File: config.mk
export PLATFORM = ihp-sg13g2
export DESIGN_NAME = apb_cmd_bridge_flat
export DESIGN_NICKNAME = d
export VERILOG_FILES = /design/src/rtl/apb_pkg.sv /design/src/rtl/apb_cmd_bridge_if.sv /design/src/rtl/apb_cmd_fifo.sv /design/src/rtl/apb_cmd_bridge.sv /design/src/flat_wrapper.sv
export SDC_FILE = /design/constraint.sdc
export NUM_CORES = 1
export LEC_CHECK = 0
export BUFFER_PORTS_ARGS = -buffer_cell sg13g2_buf_2
export CAP_MARGIN = 25
export CORE_MARGIN = 25
export CORE_UTILIZATION = 30
export CTS_CLUSTER_SIZE = 7
export DETAILED_ROUTE_END_ITERATION = 12
export PLACE_DENSITY = 0.52
export SLEW_MARGIN = 40
export SYNTH_ARGS = -nofsm -noshare
export SYNTH_HDL_FRONTEND = slang
export SYNTH_SLANG_ARGS = --single-unit
File: constraint.sdc
create_clock -name clk -period 1.5 [get_ports clk]
set_input_delay 0.3 -clock clk [delete_from_list [all_inputs] [get_ports clk]]
set_output_delay 0.3 -clock clk [all_outputs]
set_load 0.05 [all_outputs]
File: src/rtl/apb_pkg.sv
// Shared types for the command-to-APB bridge: FSM states, default bus widths,
// and the queued command record.
package apb_pkg;

  localparam int APB_ADDR_W = 32;
  localparam int APB_DATA_W = 32;

  typedef enum logic [1:0] {
    IDLE,
    SETUP,
    ACCESS,
    RESP
  } state_t;

  // The FIFO stores commands at the package widths; the bridge is expected
  // to be instantiated with matching ADDR_W/DATA_W.
  typedef struct packed {
    logic                  write;
    logic [APB_ADDR_W-1:0] addr;
    logic [APB_DATA_W-1:0] wdata;
  } cmd_t;

  function automatic logic misaligned(input logic [1:0] addr_lsb);
    return addr_lsb != 2'b00;
  endfunction

endpackage

File: src/rtl/apb_cmd_bridge_if.sv
// Command, response and APB pins of the bridge. The master modport is the
// bridge itself (APB requester); slave is the surrounding environment.
interface apb_cmd_bridge_if import apb_pkg::*; #(
  parameter int ADDR_W = APB_ADDR_W,
  parameter int DATA_W = APB_DATA_W
) ();

  logic              cmd_valid;
  logic              cmd_ready;
  logic              cmd_write;
  logic [ADDR_W-1:0] cmd_addr;
  logic [DATA_W-1:0] cmd_wdata;

  logic              rsp_valid;
  logic              rsp_ready;
  logic              rsp_write;
  logic [DATA_W-1:0] rsp_rdata;
  logic              rsp_err;

  logic              PSEL;
  logic              PENABLE;
  logic              PWRITE;
  logic [ADDR_W-1:0] PADDR;
  logic [DATA_W-1:0] PWDATA;
  logic [DATA_W-1:0] PRDATA;
  logic              PREADY;

  modport master (
    input  cmd_valid, cmd_write, cmd_addr, cmd_wdata, rsp_ready, PRDATA, PREADY,
    output cmd_ready, rsp_valid, rsp_write, rsp_rdata, rsp_err,
           PSEL, PENABLE, PWRITE, PADDR, PWDATA
  );

  modport slave (
    output cmd_valid, cmd_write, cmd_addr, cmd_wdata, rsp_ready, PRDATA, PREADY,
    input  cmd_ready, rsp_valid, rsp_write, rsp_rdata, rsp_err,
           PSEL, PENABLE, PWRITE, PADDR, PWDATA
  );

endinterface

File: src/rtl/apb_cmd_fifo.sv
// Synchronous command FIFO with a combinational head view so the bridge can
// pop and register the head on the same edge.
module apb_cmd_fifo import apb_pkg::*; #(
  parameter int DEPTH = 4
) (
  input  logic                       clk,
  input  logic                       rst_n,
  input  logic                       push,
  input  cmd_t                       push_data,
  input  logic                       pop,
  output cmd_t                       pop_data,
  output logic                       full,
  output logic                       empty,
  output logic [$clog2(DEPTH+1)-1:0] count
);

  localparam int PTR_W = $clog2(DEPTH);
  localparam int CNT_W = $clog2(DEPTH + 1);

  cmd_t             mem_reg [DEPTH];
  logic [PTR_W-1:0] wr_ptr_reg;
  logic [PTR_W-1:0] rd_ptr_reg;
  logic [CNT_W-1:0] count_reg;
  logic             push_ok;
  logic             pop_ok;

  assign full     = (count_reg == CNT_W'(DEPTH));
  assign empty    = (count_reg == '0);
  assign push_ok  = push && !full;
  assign pop_ok   = pop && !empty;
  assign pop_data = mem_reg[rd_ptr_reg];
  assign count    = count_reg;

  always_ff @(posedge clk) begin
    if (push_ok) begin
      mem_reg[wr_ptr_reg] <= push_data;
    end
  end

  // Power-of-two depth lets the pointers wrap by plain overflow.
  always_ff @(posedge clk or negedge rst_n) begin
    if (!rst_n) begin
      wr_ptr_reg <= '0;
      rd_ptr_reg <= '0;
      count_reg  <= '0;
    end else begin
      if (push_ok) begin
        wr_ptr_reg <= wr_ptr_reg + PTR_W'(1);
      end
      if (pop_ok) begin
        rd_ptr_reg <= rd_ptr_reg + PTR_W'(1);
      end
      case ({push_ok, pop_ok})
        2'b10:   count_reg <= count_reg + CNT_W'(1);
        2'b01:   count_reg <= count_reg - CNT_W'(1);
        default: count_reg <= count_reg;
      endcase
    end
  end

endmodule

File: src/rtl/apb_cmd_bridge.sv
// Queues read/write commands and runs each as one APB transfer with a
// PREADY timeout, returning one response per command.
module apb_cmd_bridge import apb_pkg::*; #(
  parameter int ADDR_W     = APB_ADDR_W,
  parameter int DATA_W     = APB_DATA_W,
  parameter int FIFO_DEPTH = 4,
  parameter int TIMEOUT    = 16
) (
  input logic              clk,
  input logic              rst_n,
  apb_cmd_bridge_if.master bus
);

  localparam int CNT_W  = $clog2(FIFO_DEPTH + 1);
  localparam int WAIT_W = $clog2(TIMEOUT + 1);

  cmd_t              push_cmd;
  cmd_t              head_cmd;
  logic              fifo_push;
  logic              fifo_pop;
  logic              fifo_full;
  logic              fifo_empty;
  logic [CNT_W-1:0]  fifo_count;

  state_t            state_reg;
  logic              psel_reg;
  logic              penable_reg;
  logic              pwrite_reg;
  logic [ADDR_W-1:0] paddr_reg;
  logic [DATA_W-1:0] pwdata_reg;
  logic              rsp_valid_reg;
  logic              rsp_write_reg;
  logic [DATA_W-1:0] rsp_rdata_reg;
  logic              rsp_err_reg;
  logic [WAIT_W-1:0] wait_cnt_reg;

  assign push_cmd.write = bus.cmd_write;
  assign push_cmd.addr  = bus.cmd_addr;
  assign push_cmd.wdata = bus.cmd_wdata;

  assign bus.cmd_ready = (fifo_count != CNT_W'(FIFO_DEPTH));
  assign fifo_push     = bus.cmd_valid && !fifo_full;
  assign fifo_pop      = (state_reg == IDLE) && !fifo_empty;

  apb_cmd_fifo #(
    .DEPTH (FIFO_DEPTH)
  ) u_fifo (
    .clk       (clk),
    .rst_n     (rst_n),
    .push      (fifo_push),
    .push_data (push_cmd),
    .pop       (fifo_pop),
    .pop_data  (head_cmd),
    .full      (fifo_full),
    .empty     (fifo_empty),
    .count     (fifo_count)
  );

  always_ff @(posedge clk or negedge rst_n) begin
    if (!rst_n) begin
      state_reg     <= IDLE;
      psel_reg      <= 1'b0;
      penable_reg   <= 1'b0;
      pwrite_reg    <= 1'b0;
      paddr_reg     <= '0;
      pwdata_reg    <= '0;
      rsp_valid_reg <= 1'b0;
      rsp_write_reg <= 1'b0;
      rsp_rdata_reg <= '0;
      rsp_err_reg   <= 1'b0;
      wait_cnt_reg  <= '0;
    end else begin
      case (state_reg)
        IDLE: begin
          if (!fifo_empty) begin
            paddr_reg     <= head_cmd.addr;
            pwrite_reg    <= head_cmd.write;
            pwdata_reg    <= head_cmd.wdata;
            rsp_write_reg <= head_cmd.write;
            // Misaligned commands complete locally without touching the bus.
            if (misaligned(head_cmd.addr[1:0])) begin
              rsp_valid_reg <= 1'b1;
              rsp_err_reg   <= 1'b1;
              rsp_rdata_reg <= '0;
              state_reg     <= RESP;
            end else begin
              psel_reg  <= 1'b1;
              state_reg <= SETUP;
            end
          end
        end
        SETUP: begin
          penable_reg <= 1'b1;
          state_reg   <= ACCESS;
        end
        ACCESS: begin
          if (bus.PREADY) begin
            psel_reg      <= 1'b0;
            penable_reg   <= 1'b0;
            rsp_valid_reg <= 1'b1;
            rsp_err_reg   <= 1'b0;
            rsp_rdata_reg <= pwrite_reg ? '0 : bus.PRDATA;
            state_reg     <= RESP;
          end else begin
            wait_cnt_reg <= wait_cnt_reg + WAIT_W'(1);
            if (wait_cnt_reg == WAIT_W'(TIMEOUT - 1)) begin
              psel_reg      <= 1'b0;
              penable_reg   <= 1'b0;
              rsp_valid_reg <= 1'b1;
              rsp_err_reg   <= 1'b1;
              rsp_rdata_reg <= '0;
              state_reg     <= RESP;
            end
          end
        end
        RESP: begin
          if (bus.rsp_ready) begin
            rsp_valid_reg <= 1'b0;
            wait_cnt_reg  <= '0;
            state_reg     <= IDLE;
          end
        end
        default: begin
          state_reg <= IDLE;
        end
      endcase
    end
  end

  assign bus.PSEL      = psel_reg;
  assign bus.PENABLE   = penable_reg;
  assign bus.PWRITE    = pwrite_reg;
  assign bus.PADDR     = paddr_reg;
  assign bus.PWDATA    = pwdata_reg;
  assign bus.rsp_valid = rsp_valid_reg;
  assign bus.rsp_write = rsp_write_reg;
  assign bus.rsp_rdata = rsp_rdata_reg;
  assign bus.rsp_err   = rsp_err_reg;

endmodule

File: src/flat_wrapper.sv
// flat-port wrapper written by rule: the top's interface ports become plain ports
module apb_cmd_bridge_flat import apb_pkg::*;
#(
  parameter int ADDR_W     = APB_ADDR_W,
  parameter int DATA_W     = APB_DATA_W,
  parameter int FIFO_DEPTH = 4,
  parameter int TIMEOUT    = 16
)
  (clk, rst_n, bus_cmd_valid, bus_cmd_write, bus_cmd_addr, bus_cmd_wdata, bus_rsp_ready, bus_PRDATA, bus_PREADY, bus_cmd_ready, bus_rsp_valid, bus_rsp_write, bus_rsp_rdata, bus_rsp_err, bus_PSEL, bus_PENABLE, bus_PWRITE, bus_PADDR, bus_PWDATA);
  apb_cmd_bridge_if #(.ADDR_W(ADDR_W), .DATA_W(DATA_W)) bus_i ();
  input logic clk;
  input logic rst_n;
  input wire logic [$bits(bus_i.cmd_valid)-1:0] bus_cmd_valid;
  input wire logic [$bits(bus_i.cmd_write)-1:0] bus_cmd_write;
  input wire logic [$bits(bus_i.cmd_addr)-1:0] bus_cmd_addr;
  input wire logic [$bits(bus_i.cmd_wdata)-1:0] bus_cmd_wdata;
  input wire logic [$bits(bus_i.rsp_ready)-1:0] bus_rsp_ready;
  input wire logic [$bits(bus_i.PRDATA)-1:0] bus_PRDATA;
  input wire logic [$bits(bus_i.PREADY)-1:0] bus_PREADY;
  output wire logic [$bits(bus_i.cmd_ready)-1:0] bus_cmd_ready;
  output wire logic [$bits(bus_i.rsp_valid)-1:0] bus_rsp_valid;
  output wire logic [$bits(bus_i.rsp_write)-1:0] bus_rsp_write;
  output wire logic [$bits(bus_i.rsp_rdata)-1:0] bus_rsp_rdata;
  output wire logic [$bits(bus_i.rsp_err)-1:0] bus_rsp_err;
  output wire logic [$bits(bus_i.PSEL)-1:0] bus_PSEL;
  output wire logic [$bits(bus_i.PENABLE)-1:0] bus_PENABLE;
  output wire logic [$bits(bus_i.PWRITE)-1:0] bus_PWRITE;
  output wire logic [$bits(bus_i.PADDR)-1:0] bus_PADDR;
  output wire logic [$bits(bus_i.PWDATA)-1:0] bus_PWDATA;
  assign bus_i.cmd_valid = bus_cmd_valid;
  assign bus_i.cmd_write = bus_cmd_write;
  assign bus_i.cmd_addr = bus_cmd_addr;
  assign bus_i.cmd_wdata = bus_cmd_wdata;
  assign bus_i.rsp_ready = bus_rsp_ready;
  assign bus_i.PRDATA = bus_PRDATA;
  assign bus_i.PREADY = bus_PREADY;
  assign bus_cmd_ready = bus_i.cmd_ready;
  assign bus_rsp_valid = bus_i.rsp_valid;
  assign bus_rsp_write = bus_i.rsp_write;
  assign bus_rsp_rdata = bus_i.rsp_rdata;
  assign bus_rsp_err = bus_i.rsp_err;
  assign bus_PSEL = bus_i.PSEL;
  assign bus_PENABLE = bus_i.PENABLE;
  assign bus_PWRITE = bus_i.PWRITE;
  assign bus_PADDR = bus_i.PADDR;
  assign bus_PWDATA = bus_i.PWDATA;
  apb_cmd_bridge #(.ADDR_W(ADDR_W), .DATA_W(DATA_W), .FIFO_DEPTH(FIFO_DEPTH), .TIMEOUT(TIMEOUT)) u_core (.clk(clk), .rst_n(rst_n), .bus(bus_i));
endmodule
* After elaboration in Yosys (flattened, before gate mapping)
Memory sizes are Yosys's and may differ from the RTL's.
Cells that the tools add are included.
** Word-level totals
- Register bits :: 115
- Latch bits :: 0
- RAM bits :: 260
- ROM bits :: 0
- Bits of input ports :: 102
- Output and inout port bits :: 103
- Logic and storage cells :: 87
- Memories :: 1
** Cells by class
- $add $sub $neg :: 5
- Multipliers :: 0
- Div/mod/pow operators :: 0
- Magnitude comparators :: 0
- Eq/ne operators :: 14
- Shift operators :: 0
- Mux-type cells :: 32
- Bitwise gates (word level) :: 1
- Reduce and logical (&&, ||, !) cells :: 21
** Memory list
- u_core.u_fifo.mem_reg :: depth 4, width 65, read ports 1, clocked after Yosys merged registers in 0, wr ports 1, line apb_cmd_fifo.sv:20 : cmd_t mem_reg [DEPTH];
** Operator list (count)
- $mux W32 :: 5
- $pmux W32 S2 :: 1
- $mux W1 :: 12
- $mux W2 :: 5
- $mux W5 :: 2
- $ne A2 B2 Y1 const B :: 5
- $pmux W5 S2 :: 1
- $reduce_bool A2 Y1 :: 5
- $pmux W2 S4 :: 1
- $reduce_and A4 Y1 :: 2
- $eq A2 B2 Y1 const B :: 3
- $pmux W1 S2 :: 3
- $pmux W3 S2 :: 1
- $reduce_and A3 Y1 :: 2
- $add A5 B1 Y5 const B :: 1
- $eq A5 B4 Y1 const B :: 1
- $reduce_and A5 Y1 :: 1
- $add A2 B1 Y2 const B :: 2
- $eq A2 B1 Y1 const B :: 2
- $logic_and A1 B1 Y1 :: 4
- $reduce_and A2 Y1 :: 2
- $add A3 B1 Y3 const B :: 1
- $eq A3 B3 Y1 const B :: 1
- $logic_not A3 Y1 :: 1
- other kinds (8) :: 9

* Depth between registers and ports, before layout
Gate-level depths: netlist of the first run.
- Depth after elaboration :: 6
- Mapped depth :: 8
- Gate-level depth less buffers :: 4

* Modules after synthesis
A second synthesis of the first run with hierarchy kept.
** Unflattened totals
- Cell total of the unflattened synthesis :: 999
- Area total of the unflattened synthesis :: 29915.8 sq um
** By module, submodules not included
- apb_cmd_fifo :: times used 1, cells each 685, area each 22048.6 sq um, sequential area each 13080.0 sq um
- apb_cmd_bridge :: times used 1, cells each 314, area each 7867.2 sq um, sequential area each 5290.8 sq um

* Least setup slack after synthesis of the first run
Ideal clock, no wire load.
- Path kind :: register to register
- From :: register u_core.u_fifo.rd_ptr_reg[0]
- To :: register u_core.paddr_reg[10] (netlist: u_core.bus.PADDR[10])
- Setup time :: 0.123 ns
- Data arrival time :: 0.935 ns
- Required time :: 1.377 ns
- Setup slack :: 0.442 ns
- Cell stages (with the launch flop) :: 6
- Buffers on the path :: 3
- Clock period less this slack :: 1.058 ns
- Path through :: dfrbpq_1 buf_4 buf_8 buf_2 mux4_1 mux2_1
** On the way
- Longest elaborated chain between the ends :: 1
** RTL lines
- from (decl) :: line apb_cmd_fifo.sv:22 : logic [PTR_W-1:0] rd_ptr_reg;
- from (signal assigned) :: line apb_cmd_fifo.sv:51 : rd_ptr_reg <= rd_ptr_reg + PTR_W'(1);
- $mem_v2 Z4 W65
- to (signal assigned) :: line apb_cmd_bridge.sv:76 : paddr_reg <= head_cmd.addr;
- to (decl) :: line apb_cmd_bridge.sv:29 : logic [ADDR_W-1:0] paddr_reg;
No other way between the ends.
A chain may end at the register's enable or synchronous reset.

* Final worst setup path of the first run
- From :: register u_core.wait_cnt_reg[1]
- To :: register u_core.rsp_rdata_reg[7] (netlist: u_core.bus.rsp_rdata[7])
** On the way
- Longest elaborated chain between the ends :: 3
** RTL lines
- from (decl) :: line apb_cmd_bridge.sv:35 : logic [WAIT_W-1:0] wait_cnt_reg;
- from (signal assigned) :: line apb_cmd_bridge.sv:105 : wait_cnt_reg <= wait_cnt_reg + WAIT_W'(1);
- $eq A5 B4 Y1 :: line apb_cmd_bridge.sv:106 : if (wait_cnt_reg == WAIT_W'(TIMEOUT - 1)) begin
- $ne A3 B2 Y1 (no line)
- $reduce_and A4 Y1 (no line)
- to (signal assigned) :: line apb_cmd_bridge.sv:102 : rsp_rdata_reg <= pwrite_reg ? '0 : bus.PRDATA;
- to (decl) :: line apb_cmd_bridge.sv:33 : logic [DATA_W-1:0] rsp_rdata_reg;
No other way between the ends.

==> results of run 1 <==
[worst min-delay path by stage]
stage / startpoint / end / slack, ns
global route: bus_PRDATA[31] / u_core.bus.rsp_rdata[31]$_DFFE_PN0P_ / 0.12
CTS: bus_PRDATA[9] / u_core.bus.rsp_rdata[9]$_DFFE_PN0P_ / 0.11
finish: bus_PRDATA[12] / u_core.bus.rsp_rdata[12]$_DFFE_PN0P_ / 0.17
global placement: u_core.wait_cnt_reg[4]$_DFFE_PN0P_ / u_core.wait_cnt_reg[4]$_DFFE_PN0P_ / 0.28
detailed placement: u_core.wait_cnt_reg[4]$_DFFE_PN0P_ / u_core.wait_cnt_reg[4]$_DFFE_PN0P_ / 0.29
floorplan: u_core.wait_cnt_reg[4]$_DFFE_PN0P_ / u_core.wait_cnt_reg[4]$_DFFE_PN0P_ / 0.26
[critical path, cell delays in order (launching register included)]
cell	delay [ns]
dfrbpq_1	0.25
and4_1	0.22
a21oi_2	0.08
a221oi_1	0.18
buf_2	0.17
buf_1	0.19
o21ai_1	0.10
[layout make-up]
class	instances	area share [%]
sequential	375	50.2
multi-input combinational	546	27.1
timing repair buffer	334	8.74
clock buffer	66	8.13
tie	260	5.16
inverter	43	0.640
[metrics by stage]
step | std cells | setup slack, ns | hold slack (ns) | area [µm²] | util [%]
final | 1624 | 0.191 | 0.173 | 36600 | 36.8
after global routing | 1624 | 0.0822 | 0.125 | 36600 | 36.8
after CTS | 1624 | 0.0250 | 0.112 | 36600 | 36.8
after detailed placement | 1558 | 0.0432 | 0.285 | 33600 | 33.8
after global placement | 1558 | 0.0642 | 0.279 | 33600 | 33.8
after floorplan | 1296 | 0.442 | 0.262 | 32100 | -
[per-layer routing]
layer | vias to the layer above | part of all wire, %
Metal1 | 5028 | -
Metal2 | 4140 | 47
Metal3 | 36 | 53
Metal4 | 2 | 0.21
Metal5 | - | 0.012
[what timing repair did]
item,CTS,global route
endpoints found under the setup margin,0,31
setup buffers,0,0
resized for setup,0,3
[where the power goes]
group	internal [µW]	total [µW]	switching [µW]
Combinational	6670	12400	5750
Clock	6340	9450	3110
Sequential	20300	22100	1740
Total	33300	43900	10600
[cell families (layout without fill, tap and decap cells)]
group / Yosys count / count (layout) / share of synthesized area, %
buf+inv: 115 / 443 / 6.46
simple gates: 85 / 85 / 2.38
other cells: 1 / 260 / 0.0240
mux: 394 / 394 / 28.1
xor+xnor: 5 / 5 / 0.240
flops: 375 / 375 / 60.8
compound gates: 62 / 62 / 2.02
[cell usage in the layout (no fill, tap or decap), types with 6 or more instances in the layout]
cell type / count
or2_1: 6
tiehi: 260
buf_16: 65
nand2_1: 41
buf_8: 15
buf_2: 235
mux4_1: 67
nor2_1: 11
dfrbpq_1: 375
buf_1: 69
mux2_1: 322
buf_4: 16
inv_1: 43
o21ai_1: 45
==> key figures, run 1 <==
Timing
  • Peak Freq: 764 MHz
  • Worst Tran Pin Value: 0.407 ns
  • Relative slew margins: 83.8%
  • Endpoints failing setup: 0
  • Final slew viol count: 0
  • Final Hold Fails: 0
  • Max-fanout violation count: 0
  • Fin Clk Skew: 0.00651 ns
  • Setup TNS: 0 ns
  • Final min period: 1.31 ns
  • RSZ-0062 raised after global routing: false
  • Fin crit share: 87.3%

Power
  • Peak supply drop: 9700 µV
  • Power per cell area: 1200 nW/µm²
  • P_leak: 4.21 µW
  • Pwr Total: 43900 µW

Clocking
  • Num Clock Sinks: 375
  • CTS root buf: buf_16
  • CTS max path bufs: 3
  • Later-pin clock latency in the skew report: 0.29 ns
  • H-Tree Depth: 3
  • CTS tree: built
  • TritonCTS Buffers: 63
  • Clock transition at the registers of the reported paths: 0.02 ns
  • Hold buffers post-CTS: 0

GRT
  • GR peak layer: Metal2
  • Remaining global-route overflow: 0
  • Metal3 Use GR: 10.5%
  • Metal2 usage in global routing: 11.2%
  • Initial antenna violation count: 0
  • Largest net degree at the start of global routing: 9
  • Vias in the first global route: 10.7k
  • Global-route wire length before repair: 83600 µm
  • Metal4 Resource Use GR: 0%
  • Total GRT Usage: 5.40%

Final layout
  • # fillers: 5981
  • Multi-input gate area: 9900 µm²
  • Share of layout cells above drive strength 1: 21.2%
  • # diodes: 0
  • Flip-flop count of the largest register after layout: 260
  • Nets: 1725
  • Register area: 18400 µm²
  • Synth-to-layout area growth: 20.9%

Worst setup path
  • R2r setup slk: 0.19 ns
  • Crit path capture type: flop
  • CP Launch Type: flop
  • Crit path DAT: 1.47 ns
  • R2r startpoint: u_core.wait_cnt_reg[1]$_DFFE_PN0P_
  • CP Launch Point: u_core.wait_cnt_reg[1]$_DFFE_PN0P_
  • Crit Path Max Fanout: 8
  • WP data required: 1.66 ns
  • Crit path to: u_core.bus.rsp_rdata[7]$_DFFE_PN0P_
  • Reg2reg path depth: 6
  • Crit Path Class: reg -> reg
  • RR Endpoint: u_core.bus.rsp_rdata[7]$_DFFE_PN0P_

Die
  • Row cnt: 83
  • Initial core utilization: 30.4%
  • Die Footprint: 135000 µm²
  • Well Taps: 0
  • Die span in x: 367 µm
  • DIE HEIGHT: 367 µm
  • Ports: 205
  • Core Footprint: 99400 µm²

Place
  • IO buf count: 204
  • Final HPWL from detailed placement: 43400 µm
  • Placer Congestion: 0.552

Worst hold path
  • WHS Path Cells: 3
  • Hold Path Class: in -> reg

Routing
  • Detailed Route Iter0 Violations: 233
  • Metal2 wire length: 26100 µm
  • Number of remaining DRC errors: 0
  • Via-to-Cell Ratio: 5.67
  • Final ANT Viol Nets: 0
  • DR WL Metal4: 117 µm
  • Via count: 9206
  • Metal3 wire length: 29800 µm
  • Final wirelength: 56100 µm
  • Wire per inst: 34.5 µm
  • First-pass DRT Iterations: 4

Yosys
  • Area contributors post-synth: dfrbpq_1, mux2_1, mux4_1
  • Most frequent cell after synthesis: dfrbpq_1
  • Top FF cell, synth: dfrbpq_1
  • Synth Area per Inst: 29.2 µm²
  • Post-Syn Area: 30200 µm²
  • Cells after Synth: 1037
  • Dominant cell type by area after synthesis: dfrbpq_1
  • Sequential share of the synthesized area: 60.8%
  • Distinct cell type count after synthesis: 35
  • Top cells by count, synth: dfrbpq_1, mux2_1, mux4_1, o21ai_1, inv_1
  • Top cell type's share of synthesized area: 60.8%
  • Synthesized flop and latch total: 375
  • Synth warn: 1

Job
  • Max Cap Violations: 0

Run status
  • Status: completed
(Power assumes the default switching activity.)
==> run 2: changes to the inputs <==
PLACE_DENSITY = 0.54   (was 0.52)
clock period = 1.05 ns   (was 1.5 ns; I/O delays follow)
==> key figures, run 2 (synthesis gave the netlist of run 1 again) <==
Run status
  • Status: complete, but fails checks
  • Failing checks: setup timing

Worst hold path
  • WHS Path Cells: 3 (unchanged)
  • Hold Path Class: in -> reg
  • Worst Min Path Start: bus_PRDATA[8]

Timing
  • Setup TNS: -17.38 ns (-17.38 ns)
  • Final Hold Fails: 0 (unchanged)
  • Endpoints failing setup: 315 (+315)
  • Fin Clk Skew: 0.00640 ns (-0.000101 ns)
  • Peak Freq: 856 MHz (+12%)
  • Relative slew margins: 91.1% (+7.3 points)
  • Worst Tran Pin Value: 0.224 ns (-0.183 ns)
  • Final WS setup: -0.118 ns (-0.309 ns)
  • RSZ-0062 raised after global routing: true
  • Final slew viol count: 0 (unchanged)
  • Final min period: 1.17 ns (-0.141 ns)
  • Max-fanout violation count: 0 (unchanged)
  • Fin crit share: 111% (+24 points)

Clocking
  • Later-pin clock latency in the skew report: 0.29 ns (about the same)
  • H-Tree Depth: 3 (unchanged)
  • CTS tree: built
  • CTS max path bufs: 3 (unchanged)
  • CTS root buf: buf_16
  • Hold buffers post-CTS: 0 (unchanged)
  • TritonCTS Buffers: 63 (unchanged)
  • Clock transition at the registers of the reported paths: 0.02 ns (about the same)
  • Num Clock Sinks: 375 (unchanged)

Die
  • Ports: 205 (unchanged)
  • DIE HEIGHT: 367 µm (unchanged)
  • Well Taps: 0 (unchanged)
  • Row cnt: 83 (unchanged)
  • Die Footprint: 135000 µm² (unchanged)
  • Core Footprint: 99400 µm² (unchanged)
  • Die span in x: 367 µm (unchanged)
  • Initial core utilization: 30.4% (unchanged)

GRT
  • Remaining global-route overflow: 0 (unchanged)
  • Vias in the first global route: 10.9k (+2.4%)
  • Initial antenna violation count: 0 (unchanged)
  • Global-route wire length before repair: 86400 µm (+3.4%)
  • Largest net degree at the start of global routing: 9 (unchanged)
  • Total GRT Usage: 5.61% (+0.21 points)

Routing
  • Final ANT Viol Nets: 0 (unchanged)
  • Number of remaining DRC errors: 0 (unchanged)
  • Via-to-Cell Ratio: 5.68 (+0.17%)
  • First-pass DRT Iterations: 4 (unchanged)
  • Via count: 9613 (+4.4%)
  • Final wirelength: 58500 µm (+4.3%)
  • Metal2 wire length: 29000 µm (+11%)
  • Metal3 wire length: 29300 µm (-1.8%)
  • Detailed Route Iter0 Violations: 278 (+19%)
  • DR WL Metal4: 238 µm (+100%)
  • Wire per inst: 34.6 µm (about the same)

Worst setup path
  • CP Launch Type: flop
  • R2r startpoint: u_core.u_fifo.count[1]$_DFFE_PN0P_
  • Crit path capture type: flop
  • Reg2reg path depth: 9 (+3)
  • Crit Path Class: reg -> reg
  • Crit Path Max Fanout: 6 (-2)
  • Crit path DAT: 1.34 ns (-0.13 ns)
  • WP data required: 1.22 ns (-0.44 ns)
  • CP Launch Point: u_core.u_fifo.count[1]$_DFFE_PN0P_

Power
  • Power per cell area: 1670 nW/µm² (+39%)
  • P_leak: 4.09 µW (-2.9%)
  • Peak supply drop: 20500 µV (+110%)
  • Pwr Total: 66600 µW (+52%)

Final layout
  • Synth-to-layout area growth: 31.9%
  • Commonest non-fill, non-tap cell in the layout: dfrbpq_1
  • Nets: 1794 (+4.0%)
  • # diodes: 0 (unchanged)
  • Share of the core filled with cells: 40.1% (+3.3 points)
  • Most frequent cells in the layout: dfrbpq_1, mux2_1, tiehi, buf_2, buf_16
  • Share of layout cells above drive strength 1: 25.6% (+4.4 points)
  • Flip-flop count of the largest register after layout: 260 (unchanged)

Place
  • Pre-CTS setup slack: -0.403 ns (-0.447 ns)
  • Placer Congestion: 0.552 (about the same)
  • Final HPWL from detailed placement: 43600 µm (+0.47%)
  • IO buf count: 204 (unchanged)

Job
  • Max Cap Violations: 0 (unchanged)
-- run 2: cell type report --
type | instances | area [µm²]
fill | 5779 | 59500
sequential | 375 | 18400
multi-input combinational | 546 | 9940
timing repair buffer | 403 | 6470
clock buffer | 66 | 2970
tie | 260 | 1890
inverter | 43 | 234
-- run 2: through the flow --
step                      hold WS [ns]  instances  area, µm²
after global placement           0.277       1599      34700
after CTS                       0.0245       1682      39300
final                           0.0892       1693      39900
after global routing            0.0234       1693      39900
after floorplan                  0.262       1296      32100
after detailed placement         0.276       1600      34700
-- run 2: metal layers --
layer | GRT usage, % | share of wire [%] | vias to the layer above
Metal5 | 0 | 0 | -
Metal3 | 10.4 | 50 | 28
Metal4 | 0 | 0.41 | 0
Metal2 | 12.1 | 50 | 4391
Metal1 | - | - | 5194
-- run 2: path summary, 6_finish.rpt --
kind | end | slack (ns)
min in group asynchronous | u_core.u_fifo.count[0]$_DFFE_PN0P_ | 0.25
worst max register to register | u_core.u_fifo.mem_reg[3][63]$_DFFE_PP_ | -0.12
worst min-delay path | u_core.bus.rsp_rdata[8]$_DFFE_PN0P_ | 0.09
worst max-delay path | u_core.u_fifo.mem_reg[3][63]$_DFFE_PP_ | -0.12
worst min register to register | u_core.wait_cnt_reg[4]$_DFFE_PN0P_ | 0.28
max in group asynchronous | u_core.bus.rsp_rdata[1]$_DFFE_PN0P_ | 0.42
-- run 2: power breakdown --
part / total (µW) / switching [µW] / internal (µW)
logic: 21500 / 8860 / 12700
clock network: 13500 / 4450 / 9050
registers: 31500 / 2460 / 29100
total: 66600 / 15800 / 50800
-- run 2: worst max-delay path, cell delays in order, from the launching register on --
cell,delay [ns]
dfrbpq_2,0.19
nor2_2,0.06
buf_1,0.08
a21oi_2,0.11
nand3_1,0.12
buf_2,0.12
buf_16,0.08
buf_1,0.08
buf_8,0.08
mux2_1,0.13
-- run 2: what timing repair did --
item	in CTS	in global routing
pin swaps	9	10
resized for setup	124	41
setup buffers	19	15
setup endpoints to repair	350	369
==> run 3: changes to the inputs <==
CORE_MARGIN = unset   (was 25)
SETUP_SLACK_MARGIN = 0.05   (was unset)
==> key figures, run 3 (synthesis gave the netlist of run 1 again) <==
Worst setup path
  • CP Launch Type: flop
  • Crit path DAT: 1.28 ns (-0.06 ns)
  • Crit path capture type: flop
  • Crit Path Class: reg -> reg
  • WP data required: 1.21 ns (about the same)
  • Crit Path Max Fanout: 7 (+1)
  • R2r setup slk: -0.06 ns (+0.05 ns)

Place
  • IO buf count: 204 (unchanged)
  • Pre-CTS setup slack: -0.173 ns (+0.230 ns)
  • Final HPWL from detailed placement: 42100 µm (-3.5%)
  • Placer Congestion: 0.493 (-11%)

Job
  • Max Cap Violations: 0 (unchanged)

GRT
  • Initial antenna violation count: 0 (unchanged)
  • Metal3 Use GR: 11.4% (+0.96 points)
  • Remaining global-route overflow: 0 (unchanged)
  • Vias in the first global route: 10.7k (-2.0%)
  • Metal2 usage in global routing: 11.9% (-0.27 points)
  • Total GRT Usage: 5.83% (+0.21 points)
  • Global-route wire length before repair: 82700 µm (-4.3%)
  • Largest net degree at the start of global routing: 9 (unchanged)
  • Metal4 Resource Use GR: 0% (unchanged)
  • GR peak layer: Metal2

Clocking
  • Hold buffers post-CTS: 0 (unchanged)
  • TritonCTS Buffers: 63 (unchanged)
  • CTS max path bufs: 3 (unchanged)
  • H-Tree Depth: 3 (unchanged)
  • Num Clock Sinks: 375 (unchanged)
  • Clock transition at the registers of the reported paths: 0.02 ns (about the same)
  • CTS root buf: buf_16
  • CTS tree: built
  • Later-pin clock latency in the skew report: 0.29 ns (about the same)

Timing
  • RSZ-0062 raised after global routing: true
  • Final slew viol count: 0 (unchanged)
  • Relative slew margins: 89.8% (-1.3 points)
  • Fin Hold WS: 0.0844 ns (-0.00475 ns)
  • Final min period: 1.11 ns (-0.0547 ns)
  • Final WS setup: -0.0635 ns (+0.0547 ns)
  • Max-fanout violation count: 0 (unchanged)
  • Endpoints failing setup: 233 (-26%)
  • Final Hold Fails: 0 (unchanged)
  • Fin Clk Skew: 0.00856 ns (+0.00216 ns)
  • Peak Freq: 898 MHz (+4.9%)
  • Worst Tran Pin Value: 0.256 ns (+0.0317 ns)
  • Fin crit share: 106% (-5.2 points)

Die
  • Well Taps: 0 (unchanged)
  • DIE HEIGHT: 352 µm (-4.1%)
  • Row cnt: 83 (unchanged)
  • Core Footprint: 99400 µm² (unchanged)
  • Die Footprint: 124000 µm² (-8.0%)
  • Initial core utilization: 30.4% (unchanged)
  • Ports: 205 (unchanged)
  • Die span in x: 352 µm (-4.1%)

Final layout
  • Flip-flop count of the largest register after layout: 260 (unchanged)
  • # fillers: 5753 (-0.45%)
  • Commonest non-fill, non-tap cell in the layout: dfrbpq_1
  • Synth-to-layout area growth: 33.2%
  • Most frequent cells in the layout: dfrbpq_1, mux2_1, tiehi, buf_2, buf_16
  • Nets: 1808 (+0.78%)
  • Share of layout cells above drive strength 1: 26.0% (+0.40 points)
  • # diodes: 0 (unchanged)

Power
  • Power per cell area: 1660 nW/µm² (-0.47%)
  • Peak supply drop: 25400 µV (+24%)
  • P_leak: 4.07 µW (-0.39%)

Routing
  • Wire per inst: 32.6 µm (-5.6%)
  • Detailed Route Iter0 Violations: 301 (+8.3%)
  • Number of remaining DRC errors: 0 (unchanged)
  • Via count: 9447 (-1.7%)
  • Final ANT Viol Nets: 0 (unchanged)
  • Via-to-Cell Ratio: 5.51 (-2.9%)
  • Final wirelength: 55900 µm (-4.5%)
  • First-pass DRT Iterations: 4 (unchanged)

Run status
  • Failing checks: setup timing
  • Status: complete, but fails checks

Worst hold path
  • Hold Path Class: in -> reg
-- run 3: path summary, 6_finish.rpt --
path,cells after the start,to,startpoint
max in group asynchronous,4,u_core.bus.rsp_rdata[2]$_DFFE_PN0P_,rst_n
worst max-delay path,8,u_core.u_fifo.mem_reg[3][49]$_DFFE_PP_,u_core.u_fifo.count[0]$_DFFE_PN0P_
min in group asynchronous,1,u_core.bus.PWDATA[11]$_DFFE_PN0P_,rst_n
worst min register to register,2,u_core.wait_cnt_reg[4]$_DFFE_PN0P_,u_core.wait_cnt_reg[4]$_DFFE_PN0P_
worst min-delay path,3,u_core.bus.rsp_rdata[19]$_DFFE_PN0P_,bus_PRDATA[19]
worst max register to register,8,u_core.u_fifo.mem_reg[3][49]$_DFFE_PP_,u_core.u_fifo.count[0]$_DFFE_PN0P_
-- run 3: layout make-up --
cell class | count | area [µm²] | share of cell area (%)
Timing Repair Buffer | 417 | 6790 | 16.9
Clock buffer | 72 | 3020 | 7.49
Sequential cell | 375 | 18400 | 45.7
Tie cell | 260 | 1890 | 4.69
Inverter | 43 | 234 | 0.581
Multi-Input combinational cell | 546 | 9940 | 24.7
-- run 3: per-layer routing --
layer | part of all wire (%) | up-vias | wire (µm)
Metal4 | 0.088 | 0 | 49
Metal1 | - | 5220 | -
Metal2 | 46 | 4205 | 26000
Metal3 | 53 | 22 | 29800
Metal5 | 0 | - | 0
-- run 3: through the flow --
step | power, µW | cells | instance area (µm²) | TNS (ns) | util, %
4_1_cts | 66700 | 1696 | 39600 | -5.39 | 39.8
5_1_grt | 69700 | 1713 | 40300 | -26.65 | 40.5
3_3_place_gp | 50900 | 1604 | 34900 | -32.79 | 35.1
2_1_floorplan | 46000 | 1296 | 32300 | 0 | -
6_report | 66900 | 1713 | 40300 | -8.18 | 40.5
3_5_place_dp | 51200 | 1605 | 34900 | -35.27 | 35.1
-- run 3: power breakdown --
group          internal, µW  total (µW)  switching [µW]
Combinational         13000       21800            8800
Sequential            29100       31500            2440
Clock                  9120       13600            4460
-- run 3: worst max-delay path, stage by stage, from the launching register on --
cell	delay (ns)
dfrbpq_2	0.20
nor2_2	0.06
a21oi_2	0.10
buf_1	0.11
nand3_1	0.09
buf_4	0.12
buf_16	0.09
buf_16	0.08
mux2_1	0.13
-- run 3: repair_timing --
action                                  in CTS  in global routing
resized for setup                          124                 51
setup buffers                               19                 17
endpoints found under the setup margin     361                365
pin swaps                                   10                 11
cloned                                       0                  0
